===== src/rtl/key_pkg.sv =====
// Shared definitions for the key event decoder: state encodings and default timing.
package key_pkg;

   // One clk_1k cycle is one millisecond; all *_MS timings count clock cycles.
   localparam int unsigned TICK_US = 1000;

   localparam int unsigned LONG_MS_DEF       = 1000;
   localparam int unsigned REPEAT_MS_DEF     = 200;
   localparam int unsigned DOUBLE_GAP_MS_DEF = 300;

   localparam int unsigned CNT_W = 16;

   typedef enum logic [2:0] {
      ST_IDLE,
      ST_PRESS,
      ST_LONG,
      ST_GAP,
      ST_WAIT_REL
   } key_state_e;

   // Counter increment that sticks at all-ones instead of wrapping.
   function automatic logic [CNT_W-1:0] sat_inc(input logic [CNT_W-1:0] v);
      return (v == '1) ? v : v + 1'b1;
   endfunction

endpackage


===== src/rtl/key_event_decoder.sv =====
// Key event decoder: classifies a debounced active-low key into short, long,
// auto-repeat and double-click events, all as registered one-cycle pulses.
module key_event_decoder
   import key_pkg::*;
#(
   parameter int unsigned LONG_MS       = LONG_MS_DEF,
   parameter int unsigned REPEAT_MS     = REPEAT_MS_DEF,
   parameter int unsigned DOUBLE_GAP_MS = DOUBLE_GAP_MS_DEF,
   parameter bit          DOUBLE_EN     = 1'b1
) (
   input  logic clk_1k,
   input  logic rst_n,
   input  logic key_n,
   input  logic enable,
   output logic short_pulse,
   output logic long_pulse,
   output logic repeat_pulse,
   output logic double_pulse,
   output logic held
);

   // PRESS sees cnt==LONG_MS-1 on the last held sample before the long event.
   localparam logic [CNT_W-1:0] LONG_LIM   = CNT_W'(LONG_MS - 1);
   localparam logic [CNT_W-1:0] REPEAT_LIM = CNT_W'(REPEAT_MS);
   localparam logic [CNT_W-1:0] GAP_LIM    = CNT_W'(DOUBLE_GAP_MS);

   key_state_e       state_q, state_d;
   logic [CNT_W-1:0] cnt_q, cnt_d;
   logic             prev_q, prev_d;
   logic             arm_q, arm_d;
   logic             short_q, short_d;
   logic             long_q, long_d;
   logic             repeat_q, repeat_d;
   logic             double_q, double_d;
   logic             held_q, held_d;
   logic             press_edge;

   // prev resets to 1, so a key already held across reset would look like a
   // fresh edge; arm stays low until the key has been seen released.
   always_comb begin
      prev_d     = key_n;
      arm_d      = arm_q | key_n;
      press_edge = prev_q & ~key_n & arm_q;
   end

   // Next-state, counter and pulse decode.
   always_comb begin
      state_d  = state_q;
      cnt_d    = cnt_q;
      short_d  = 1'b0;
      long_d   = 1'b0;
      repeat_d = 1'b0;
      double_d = 1'b0;
      if (!enable) begin
         state_d = ST_IDLE;
         cnt_d   = '0;
      end else begin
         unique case (state_q)
            ST_IDLE: begin
               if (press_edge) begin
                  state_d = ST_PRESS;
                  cnt_d   = CNT_W'(1);
               end
            end
            ST_PRESS: begin
               if (key_n) begin
                  if (DOUBLE_EN) begin
                     state_d = ST_GAP;
                     cnt_d   = CNT_W'(1);
                  end else begin
                     state_d = ST_IDLE;
                     cnt_d   = '0;
                     short_d = 1'b1;
                  end
               end else if (cnt_q == LONG_LIM) begin
                  state_d = ST_LONG;
                  cnt_d   = CNT_W'(1);
                  long_d  = 1'b1;
               end else begin
                  cnt_d = sat_inc(cnt_q);
               end
            end
            ST_LONG: begin
               if (key_n) begin
                  state_d = ST_IDLE;
                  cnt_d   = '0;
               end else if (cnt_q == REPEAT_LIM) begin
                  cnt_d    = CNT_W'(1);
                  repeat_d = 1'b1;
               end else begin
                  cnt_d = sat_inc(cnt_q);
               end
            end
            ST_GAP: begin
               // A re-press on the expiry cycle still counts as a double click.
               if (press_edge) begin
                  state_d  = ST_WAIT_REL;
                  cnt_d    = '0;
                  double_d = 1'b1;
               end else if (cnt_q >= GAP_LIM) begin
                  state_d = ST_IDLE;
                  cnt_d   = '0;
                  short_d = 1'b1;
               end else begin
                  cnt_d = sat_inc(cnt_q);
               end
            end
            ST_WAIT_REL: begin
               if (key_n) begin
                  state_d = ST_IDLE;
                  cnt_d   = '0;
               end else begin
                  cnt_d = sat_inc(cnt_q);
               end
            end
            default: begin
               state_d = ST_IDLE;
               cnt_d   = '0;
            end
         endcase
      end
      held_d = (state_d == ST_LONG);
   end

   // State, counter, edge history and registered outputs.
   always_ff @(posedge clk_1k or negedge rst_n) begin
      if (!rst_n) begin
         state_q  <= ST_IDLE;
         cnt_q    <= '0;
         prev_q   <= 1'b1;
         arm_q    <= 1'b0;
         short_q  <= 1'b0;
         long_q   <= 1'b0;
         repeat_q <= 1'b0;
         double_q <= 1'b0;
         held_q   <= 1'b0;
      end else begin
         state_q  <= state_d;
         cnt_q    <= cnt_d;
         prev_q   <= prev_d;
         arm_q    <= arm_d;
         short_q  <= short_d;
         long_q   <= long_d;
         repeat_q <= repeat_d;
         double_q <= double_d;
         held_q   <= held_d;
      end
   end

   assign short_pulse  = short_q;
   assign long_pulse   = long_q;
   assign repeat_pulse = repeat_q;
   assign double_pulse = double_q;
   assign held         = held_q;

endmodule


===== config.mk =====
export PLATFORM = asap7
export DESIGN_NAME = key_event_decoder
export DESIGN_NICKNAME = d
export VERILOG_FILES = /design/src/rtl/key_pkg.sv /design/src/rtl/key_event_decoder.sv
export SDC_FILE = /design/constraint.sdc
export NUM_CORES = 1
export LEC_CHECK = 0
export BUFFER_PORTS_ARGS = -buffer_cell BUFx2_ASAP7_75t_R
export CORE_MARGIN = 1.5
export CORE_UTILIZATION = 50
export CORNER = TC
export DETAILED_ROUTE_END_ITERATION = 7
export GPL_ROUTABILITY_DRIVEN = 0
export PLACE_DENSITY = 0.72
export SYNTH_ARGS = -nofsm -noshare
export SYNTH_HDL_FRONTEND = slang
export SYNTH_SLANG_ARGS = --single-unit

===== constraint.sdc =====
# times in ps, capacitances in fF
create_clock -name clk_1k -period 392 [get_ports clk_1k]
set_clock_uncertainty 5 [all_clocks]
set_input_delay 19.6 -clock clk_1k [delete_from_list [all_inputs] [get_ports clk_1k]]
set_output_delay 19.6 -clock clk_1k [all_outputs]
set_load 5 [all_outputs]

* Word-level counts from Yosys, hierarchy flattened *
Cells that the tools add are included.

cells by class
  $lt $le $gt $ge = 1
  $mul = 0
  reduce and logical (&&, ||, !) cells = 2
  divide/modulo/power cells = 0
  eq/ne operators = 9
  multiplexer cells = 34
  bitwise logic cells = 4
  add/subtract/negate cells = 1
  shift-type cells = 0

operators with widths
  kind                                                                     number
  16-bit two-way mux                                                       10
  16-bit one-hot mux with 5 select lines                                   1
  3-bit two-way mux                                                        7
  16-bit by 1-bit adder with 16-bit output, second input constant          1
  16-bit by 10-bit equality test with 1-bit output, second input constant  1
  16-bit equality test, second input constant                              1
  16-bit by 8-bit equality test with 1-bit output, second input constant   1
  16-bit by 9-bit >= comparator with 1-bit output, second input constant   1
  1-bit two-way mux                                                        15
  3-bit one-hot mux with 4 select lines                                    1
  3-bit by 2-bit equality test with 1-bit output, second input constant    3
  3-bit by 1-bit equality test with 1-bit output, second input constant    1
  3-bit equality test, second input constant                               1
  3-bit zero test                                                          1
  3-bit inequality test, second input constant                             1
  1-bit AND                                                                2
  2-bit OR reduction                                                       1
  1-bit NOT                                                                1
  1-bit OR                                                                 1

storage, ports and cells
  memories = 0
  bits in read-only memories = 0
  bits in latches = 0
  input port bits = 4
  RAM bits = 0
  word-level logic and storage cells = 60
  output and inout bits = 5
  flip-flop bits (word level) = 26

* Depth between registers and ports, before layout *
Gate-level depths: netlist of run 1.

  word-level depth = 7
  depth in mapped cells = 7
  depth with buffers taken out = 6

* Worst setup path before layout of run 1 *
Ideal clock, no wire load.

  path kind = reg-to-reg
  from = register cnt_q[3]
  to = register cnt_q[13]
  library setup time = 7.7 ps
  arrival time = 315.4 ps
  buffers on the path = 0
  setup slack = 63.8 ps
  cell stages (with the launch flop) = 7
  required time = 379.3 ps
  period minus slack after synthesis = 328.2 ps
  cell sequence = DFFASRHQNx1 OR4x1 OR4x2 OR2x6 OR3x1 OR4x1 AND3x2

on the way
  cells in the longest elaborated chain, start to end = 6
  elaborated cells on any way between the ends = 15
  those cells by class = 1 x add/sub; 1 x order compare; 3 x eq/ne; 10 x mux

ends and longest elaborated chain
  what                                                                                     RTL line                                                                    RTL
  from (decl)                                                                              key_event_decoder.sv:28                                                     logic [CNT_W-1:0] cnt_q, cnt_d;
  from (signal assigned)                                                                   key_event_decoder.sv:139                                                    cnt_q <= cnt_d;
  16-bit by 1-bit adder with 16-bit output / 16-bit equality test (equally long branches)  key_pkg.sv:23                                                               return (v == '1) ? v : v + 1'b1;
  16-bit two-way mux                                                                       key_pkg.sv:23
  16-bit two-way mux, on equally long branches                                             key_event_decoder.sv:100, key_event_decoder.sv:75, key_event_decoder.sv:87
  16-bit two-way mux, on equally long branches                                             key_event_decoder.sv:96, key_event_decoder.sv:84, key_event_decoder.sv:66
  16-bit one-hot mux with 5 select lines (*)                                               key_event_decoder.sv:58                                                     unique case (state_q)
  16-bit two-way mux (*)                                                                   key_event_decoder.sv:54                                                     if (!enable) begin

Mark *: on every way between the ends. The rest lies on a longest branch, timed or not.
A chain may end at the register's enable or synchronous reset.

* Worst setup path after layout of run 1 *
  from = register cnt_q[12]
  to = register cnt_q[5]

on the way
  cells in the longest elaborated chain, start to end = 6
  elaborated cells on any way between the ends = 14
  those cells by class = 1 x order compare; 3 x eq/ne; 10 x mux

ends and longest elaborated chain
  what                                                                                                     RTL line
  parallel branches: the longest is 4 deep, another holds 16-bit by 9-bit >= comparator with 1-bit output  -
  16-bit one-hot mux with 5 select lines (*)                                                               key_event_decoder.sv:58
  16-bit two-way mux (*)                                                                                   key_event_decoder.sv:54

Mark *: on every way between the ends.

==> results of run 1 <==
layout by cell type (no fill, tap or decap), types with 5 or more instances in the layout:
cell and instances:
OR4x1 8, OAI21x1 8, AO21x1 7, BUFx2 22
OR3x1 8, NAND2x1 8, NOR2x1 5, DFFASRHQNx1 26
INVx1 19, AND2x2 11, AND3x1 12, AND4x1 11
TIEHIx1 26
cell families after synthesis:
family                    count (synthesis)  share of synthesized area, %
other                                     1                         0.196
AOI/OAI and AO/OA                        29                          15.3
buffers and inverters                    24                          5.75
and+or+nand+nor                          73                          31.7
DFF                                      26                          44.2
xor gates and xnor gates                  4                          2.88
synth_stat cells (all sizes together):
library cell / n / area, µm²
AND2: 11 / 0.962
AND3: 13 / 1.15
AND4: 11 / 1.12
AND5: 1 / 0.117
AO21: 7 / 0.612
AO221: 2 / 0.292
AOI21: 3 / 0.350
AOI211: 2 / 0.350
BUF: 5 / 0.452
DFFASRHQN: 26 / 9.86
INV: 19 / 0.831
NAND2: 8 / 0.700
NAND3: 2 / 0.321
NOR2: 5 / 0.437
NOR3: 1 / 0.160
OA21: 3 / 0.306
OA211: 3 / 0.350
OA31: 1 / 0.219
OAI21: 8 / 0.933
OR2: 3 / 0.350
OR3: 8 / 0.700
OR4: 9 / 0.933
OR5: 1 / 0.117
TIEHI: 1 / 0.0437
XNOR2: 1 / 0.160
XOR2: 3 / 0.481
layout make-up:
type / instances / area, µm² / share of cell area [%]
multi-input combinational: 106 / 11.1 / 42.5
clock inverter: 1 / 0.0729 / 0.278
timing repair buffer: 21 / 1.56 / 5.95
clock buffer: 3 / 0.219 / 0.835
inverter: 19 / 0.831 / 3.17
tie: 26 / 1.14 / 4.34
sequential: 26 / 9.86 / 37.6
tap: 48 / 1.40 / 5.34
flip-flops by register name (all words and copies together) (netlist names):
register,count
double_pulse,1
held,1
long_pulse,1
prev_q,1
state_q,3
arm_q,1
repeat_pulse,1
short_pulse,1
cnt_q,16
final timing paths:
path                            cells after the start  endpoint
min in group clk_1k                                 4    prev_q
worst min register to register                      1     arm_q
worst min-delay path                                5    prev_q
worst max register to register                      6  cnt_q[5]
max in group asynchronous                           5  cnt_q[4]
worst max-delay path                                6  cnt_q[5]
layer usage:
metal,track usage [%],share of wire [%],vias to the layer above
M1,-,-,618
M2,11.9,35,862
M3,11.4,53,91
M4,0.984,9.1,10
M5,1.67,2.6,0
M6,0,0,0
M7,0,0,-
power groups by stage:
stage                     logic, mW  clock network, mW  registers (mW)
after floorplan              0.0133                  0          0.0494
after global placement       0.0162                  0          0.0496
after detailed placement     0.0163                  0          0.0496
after CTS                    0.0182             0.0342          0.0478
after global routing         0.0195             0.0359          0.0479
final                        0.0183             0.0332          0.0478
metrics by stage:
step,instances,area (µm²)
detailed placement,235,25.1
floorplan,182,23.4
global placement,235,25.1
CTS,250,26.2
finish,250,26.2
global route,250,26.2
critical path: cells and delay by family (launching register included):
kind	cells	cell delay, ps
compound gates	3	128
flops	1	86
simple gates	3	128
==> results.md, run 1 <==
- Status: completed
- First-pass GRT wire length: 641 µm
- Largest net degree at the start of global routing: 26
- Final Hold Viols: 0
- Clock Latency Late Sink: between 50 and 60 ps
- Final worst-path cycle share: ~89%
- Fraction of layout cells with a size suffix above 1: between 20% and 30%
- Top Ports: 9
- IO buf count: 8
- Synthesis Warnings: 1
- Clock root buffer: BUFx2
- Setup_tns: 0 ps
- Clk sinks: 26
- Initial Util: a little over 50%
- Setup Viol. Count Final: 0
- Site Rows: 24
- Pre-antenna DRT Iters: 2
- CP max stage cell: DFFASRHQNx1
- Post-CTS setup buffer count: 0
- Worst slack, placed: about 49 ps
- Synthesized area: between 20 and 25 µm²
- Flop pwr share: around half
- CP required: 441 ps
- Worst-path cell chain: AND4x1 -> NAND3x1 -> OR5x1 -> AO221x1 -> OA31x2 -> OA211x2
- Switching part of the total: 37.4%
- Worst Hold Class: in2async
- M4 wire length: 35 µm
- Crit Path Max Fanout: 15
- # resized after CTS: 0
- Fillers: 251
- F_max: between 2000 and 3000 MHz
- Clock slew at reported path FFs: 45 ps
- Drt drc: 0
- Pins Over Slew Limit: 0
- RSZ-0062 raised after global routing: no
- Total grt overflow: 0
- Setup ws final: 43.1 ps
- Number of global-route vias before repair: around 1500
- Total wire length: approximately 390 µm
- Placeable core region: 43.0 µm²
- Final core utilization: 60.9%
- Max Cap Viol: 0
- CTS Hold Bufs: 11
- Mapped Cells: 157
- Setup slack, reg-to-reg: between 40 and 50 ps
- DRT iter0 DRCs: 23
- Detailed-route via count: around 1600
- Power Density: around 3800 nW/µm²
- Worst Tran Pin Value: 106 ps
- Hold_ws: ~8.3 ps
- Wire length on M3: just over 200 µm
- Nets: 207
- Sequential-to-total area share from yosys stat: between 40% and 50%
- Worst vdd ir: roughly 1.2 mV
- Combinational share of power: a little under a fifth
- Pwr Total: between 90 and 100 µW
- Final ANT Viol Nets: 0
- Clock group share of total power: 33.4%
- Reg2reg start: cnt_q[12]
- Flops & latches, synth: 26
- Area growth syn-to-layout: 17.5%
- Max Buffers Root-to-Sink: 2
- Crit path launch type: flip-flop
- Area of the die: 93.7 µm²
- CP Data Arrival Time: roughly 400 ps
- DP HPWL: between 200 and 300 µm
- Vias per cell: 6.32
- P_leak: between 15 and 20 nW
- Worst path max stage delay: around 86 ps
- Critical path class: reg2reg
- GRT Overall Usage: between 5 and 6%
- Diodes inserted: 0
- CP Capture Type: flip-flop
- H-tree depth: 1
- Int Power: just over 60 µW
- Total CTS buffers: 3
- WL M2: roughly 140 µm
- Tmin final: roughly 350 ps
- CTS tree: built
- Routed wire per std cell: approximately 1.5 µm
- Die width: 9.68 µm
- Number of distinct library cells after synthesis: 31
- Crit path launch: cnt_q[12]
- Switch Pwr: ~37 µW
- Die height: between 9 and 10 µm
- Worst rel slew slack: roughly 67%
- Syn Area/Cell: 0.142 µm²
Note: power is estimated with default switching activity, not from simulation.
==> run 2, diff against run 1 <==
Clock period 392 ps to 418 ps, I/O delays scaled along.
==> run 2 against run 1 <==
  * Worst hold slack got worse by 5.6 ps
  * Final area shrank 0.83%
  * Critical endpoint unchanged
  * Critical path depth stayed put
==> results.md, run 2 (synthesis gave the netlist of run 1 again) <==
- Setup ws final: between 60 and 70 ps
- Nets: around 200
- F_max: approximately 2800 MHz
- Top Ports: 9
- CTS tree: built
- DRT iter0 DRCs: 44
- Power Density: roughly 3800 nW/µm²
- WL M2: ~150 µm
- Worst Hold Class: in2reg
- Placeable core region: around 43 µm²
- CP required: around 460 ps
- Cell area after layout: 26.0 µm²
- DP HPWL: 278 µm
- Number of global-route vias before repair: 1411
- Final ANT Viol Nets: 0
- Vias per cell: about 6.4
- Setup Viol. Count Final: 0
- Worst rel slew slack: 66.8%
- Max Buffers Root-to-Sink: 2
- First-pass GRT wire length: 645 µm
- Critical path class: reg2reg
- Max Cap Viol: 0
- Pre-antenna DRT Iters: 2
- Worst slack, placed: just over 70 ps
- Crit Path Max Fanout: 15
- Worst vdd ir: 0.971 mV
- Die width: 9.68 µm
- Status: completed
- Top reg by flops: cnt_q
- Crit path launch type: flip-flop
- Total CTS buffers: 3
- Largest register FFs: 16
- Clock Latency Late Sink: 51 ps
- Clock slew at reported path FFs: 44 ps
- Detailed-route via count: between 1500 and 2000
- Setup_tns: 0 ps
- Final Hold Viols: 0
- Diodes inserted: 0
- Post-CTS setup buffer count: 0
- CP Capture Type: flip-flop
- Area of the die: 93.7 µm²
- Clk sinks: 26
- Total wire length: roughly 380 µm
- Most frequent cells in the layout: DFFASRHQNx1 (26), TIEHIx1 (26), BUFx2 (20)
- Final worst-path cycle share: 85.4%
- Site Rows: 24
- Fillers: roughly 230
- H-tree depth: 1
- Clock root buffer: BUFx2
- Biggest regs: cnt_q: 16 flops, state_q: 3 flops
- Die height: 9.68 µm
- GRT Overall Usage: between 5 and 6%
- IO buf count: 8
- CP Data Arrival Time: around 400 ps
- Pins Over Slew Limit: 0
- M4 wire length: roughly 27 µm
- P_leak: ~18 nW
- Tmin final: approximately 360 ps
- RSZ-0062 raised after global routing: no
- Post-Place Cell Area: roughly 25 µm²
- Worst Tran Pin Value: between 100 and 150 ps
- Wire length on M3: around 190 µm
- Initial Util: around 52%
- Drt drc: 0
- Fraction of layout cells with a size suffix above 1: roughly a quarter
- Area growth syn-to-layout: 16.5%
- Total grt overflow: 0
- Largest net degree at the start of global routing: 26
- # resized after CTS: 0
- Routed wire per std cell: 1.54 µm
run 2: layout make-up:
cell class	count	area, µm²	area share (%)
multi-input combinational	106	11.1	42.8
clock buffer	4	0.394	1.52
sequential	26	9.86	37.9
tap	48	1.40	5.39
timing repair buffer	17	1.24	4.77
inverter	19	0.831	3.20
tie	26	1.14	4.38
run 2: stage by stage:
step | power [mW] | hold WS [ps] | util (%) | instances
final | 0.0991 | 2.63 | 60.4 | 246
after global placement | 0.0617 | 26.2 | 57.9 | 233
after CTS | 0.0997 | 1.68 | 60.4 | 246
after floorplan | 0.0588 | -10.8 | - | 182
after detailed placement | 0.0620 | 26.5 | 57.9 | 233
after global routing | 0.103 | 0.534 | 60.4 | 246
run 2: final timing paths:
kind                            from         end  slack, ps  cells past startpoint
max                        cnt_q[12]    cnt_q[5]         61                      6
min                           enable  long_pulse          3                      3
max reg2reg                cnt_q[12]    cnt_q[5]         61                      6
min reg2reg                    arm_q       arm_q         48                      1
max in group asynchronous      rst_n    cnt_q[6]        341                      5
min in group asynchronous      rst_n      prev_q         10                      5
run 2: timing repair:
item	4_1_cts	5_1_grt
hold buffers	9	0
setup endpoints to repair	0	0
endpoints found under the hold margin	35	0
run 2: where the power goes:
group	total, mW	internal, mW	switching [mW]
registers	0.0449	0.0433	0.00162
logic	0.0170	0.00621	0.0108
clock network	0.0372	0.0155	0.0217
run 2: per-layer routing:
metal / GRT usage [%] / part of all wire (%) / vias up
M1: - / - / 610
M2: 12.7 / 39 / 870
M3: 10.5 / 50 / 75
M4: 1.16 / 7.1 / 9
M5: 1.62 / 2.6 / 0
M6: 0 / 0 / 0
M7: 0 / 0 / -
run 2: critical path, stage by stage, from the launching register on:
cell	delay, ps
DFFASRHQNx1	87
AND4x1	52
NAND3x1	14
OR5x1	61
AO221x1	38
OA31x2	43
OA211x2	50
==> run 3, diff against run 2 <==
Settings changed: CORE_ASPECT_RATIO from default to 1.5, CORE_UTILIZATION 50 to 55, PLACE_DENSITY 0.72 to 0.78.
==> run 3 against run 2 <==
  * Combinational power about the same
  * Wire length is 6.1% higher
  * Via count increased by 0.45%
  * Flip-flop and latch count did not move
  * Register-to-register slack got worse by 2 ps
  * Die area decreased by 5.5%
  * First-iteration DRC count decreased by 36%
  * Utilization up 6.1 points
  * Final area increased by 0.22%
  * Largest power group unchanged
==> results.md, run 3 (synthesis gave the netlist of run 1 again) <==
- Status: completed
- Int Power: ~57 µW
- Placeable core region: just under 40 µm²
- Largest register FFs: 16
- Post-CTS setup buffer count: 0
- Pre-antenna DRT Iters: 2
- Crit path launch type: flip-flop
- Nets: 203
- Total grt overflow: 0
- Final Hold Viols: 0
- Routed wire per std cell: around 1.6 µm
- Setup ws final: around 59 ps
- First-pass GRT wire length: 681 µm
- Tmin final: 359 ps
- Clock Latency Late Sink: 50 ps
- Power Density: about 3500 nW/µm²
- Total CTS buffers: 3
- Crit Path Max Fanout: 8
- CP required: 449 ps
- Clock root buffer: BUFx2
- DP HPWL: between 300 and 400 µm
- P_leak: roughly 18 nW
- Fraction of layout cells with a size suffix above 1: 23.9%
- Worst vdd ir: about 1.7 mV
- Setup_tns: 0 ps
- Switch Pwr: 32.8 µW
- Final ANT Viol Nets: 0
- F_max: 2790 MHz
- Clock group share of total power: around 31%
- Area of the die: roughly 89 µm²
- Pins Over Slew Limit: 0
- Post-Place Cell Area: around 25 µm²
- CP Data Arrival Time: about 400 ps
- Vias per cell: roughly 6.2
- Diodes inserted: 0
- Top Ports: 9
- Initial Util: roughly 57%
- CP Capture Type: flip-flop
- Top Layer Used: M5
- Worst Hold Class: in2reg
- Max Buffers Root-to-Sink: 2
- Hold depth: 3
- Flop pwr share: approximately 50%
- Clock slew at reported path FFs: slightly below 40 ps
- RSZ-0062 raised after global routing: no
- Switching part of the total: 36.5%
- WL M2: roughly 130 µm
- Final worst-path cycle share: 85.8%
- Total wire length: about 400 µm
- Die width: between 8 and 9 µm
- Worst slack, placed: ~68 ps
- Max Cap Viol: 0
- Top reg by flops: cnt_q
- Die height: 10.8 µm
- Cell area after layout: between 20 and 30 µm²
- Combinational share of power: a little under a fifth
- Detailed-route via count: between 1500 and 2000
- FF-to-FF path depth: 6
- Drt drc: 0
- Setup Viol. Count Final: 0
- Pwr Total: 89.9 µW
- DRT iter0 DRCs: 28
- Clk sinks: 26
- Worst Tran Pin Value: around 110 ps
- Area growth syn-to-layout: 16.7%
- Largest net degree at the start of global routing: 26
- Wire length on M3: 242 µm
- CTS tree: built
- Critical path class: reg2reg
- Worst rel slew slack: roughly two thirds
- H-tree depth: 1
- Number of global-route vias before repair: about 1600
- Site Rows: 28
- M4 wire length: roughly 19 µm
- GRT Overall Usage: about 5.9%
- IO buf count: 8
- Biggest regs: cnt_q: 16 flops, state_q: 3 flops
- Final core utilization: approximately 66%
- Most frequent cells in the layout: DFFASRHQNx1 (26), TIEHIx1 (26), BUFx2 (20)
-- run 3: changes by cell type in the layout (fill, tap and decap cells not counted) --
cell	previous run	this run
BUFx8	1	0
-- run 3: what timing repair did --
action | CTS | global route
endpoints found under the hold margin | 35 | 0
hold buffers | 9 | 0
resized for setup | 0 | 0
-- run 3: power by group through the flow --
stage / logic [mW] / registers (mW) / clock network, mW
finish: 0.0169 / 0.0449 / 0.0281
global route: 0.0177 / 0.0449 / 0.0309
CTS: 0.0167 / 0.0449 / 0.0286
detailed placement: 0.0152 / 0.0466 / 0
global placement: 0.0152 / 0.0465 / 0
floorplan: 0.0125 / 0.0463 / 0
-- run 3: through the flow --
stage / hold WS [ps] / cells
floorplan: -10.8 / 182
global placement: 25.8 / 241
detailed placement: 26.1 / 241
CTS: 2.88 / 253
global route: 2.18 / 253
finish: 4.93 / 253
-- run 3: layer usage --
layer	GRT usage [%]	up-vias
M1	-	609
M2	10.5	885
M3	14.7	68
M4	1.06	9
M5	1.65	0
M6	0	0
M7	0	-
-- run 3: worst paths after layout --
kind / start / endpoint / slack (ps)
max reg2reg: cnt_q[2] / cnt_q[11] / 59
max in group asynchronous: rst_n / cnt_q[2] / 336
min reg2reg: arm_q / arm_q / 48
max: cnt_q[2] / cnt_q[11] / 59
min in group asynchronous: rst_n / prev_q / 9
min: enable / short_pulse / 5
-- run 3: worst max-delay path: stages (launching register included) --
cell         delay (ps)
DFFASRHQNx1          93
OR4x1                62
OR4x2                60
OR2x6                34
OR3x1                34
XOR2x2               36
AND2x2               19
-- run 3: layout make-up --
| cell class | count | area, µm² |
|---|---|---|
| multi-input cells | 106 | 11.1 |
| repair buffers | 17 | 1.24 |
| fillers | 222 | 13.2 |
| inverters | 19 | 0.831 |
| flip-flops and latches | 26 | 9.86 |
| well taps | 56 | 1.63 |
| clock buffers | 3 | 0.219 |
| tie cells | 26 | 1.14 |
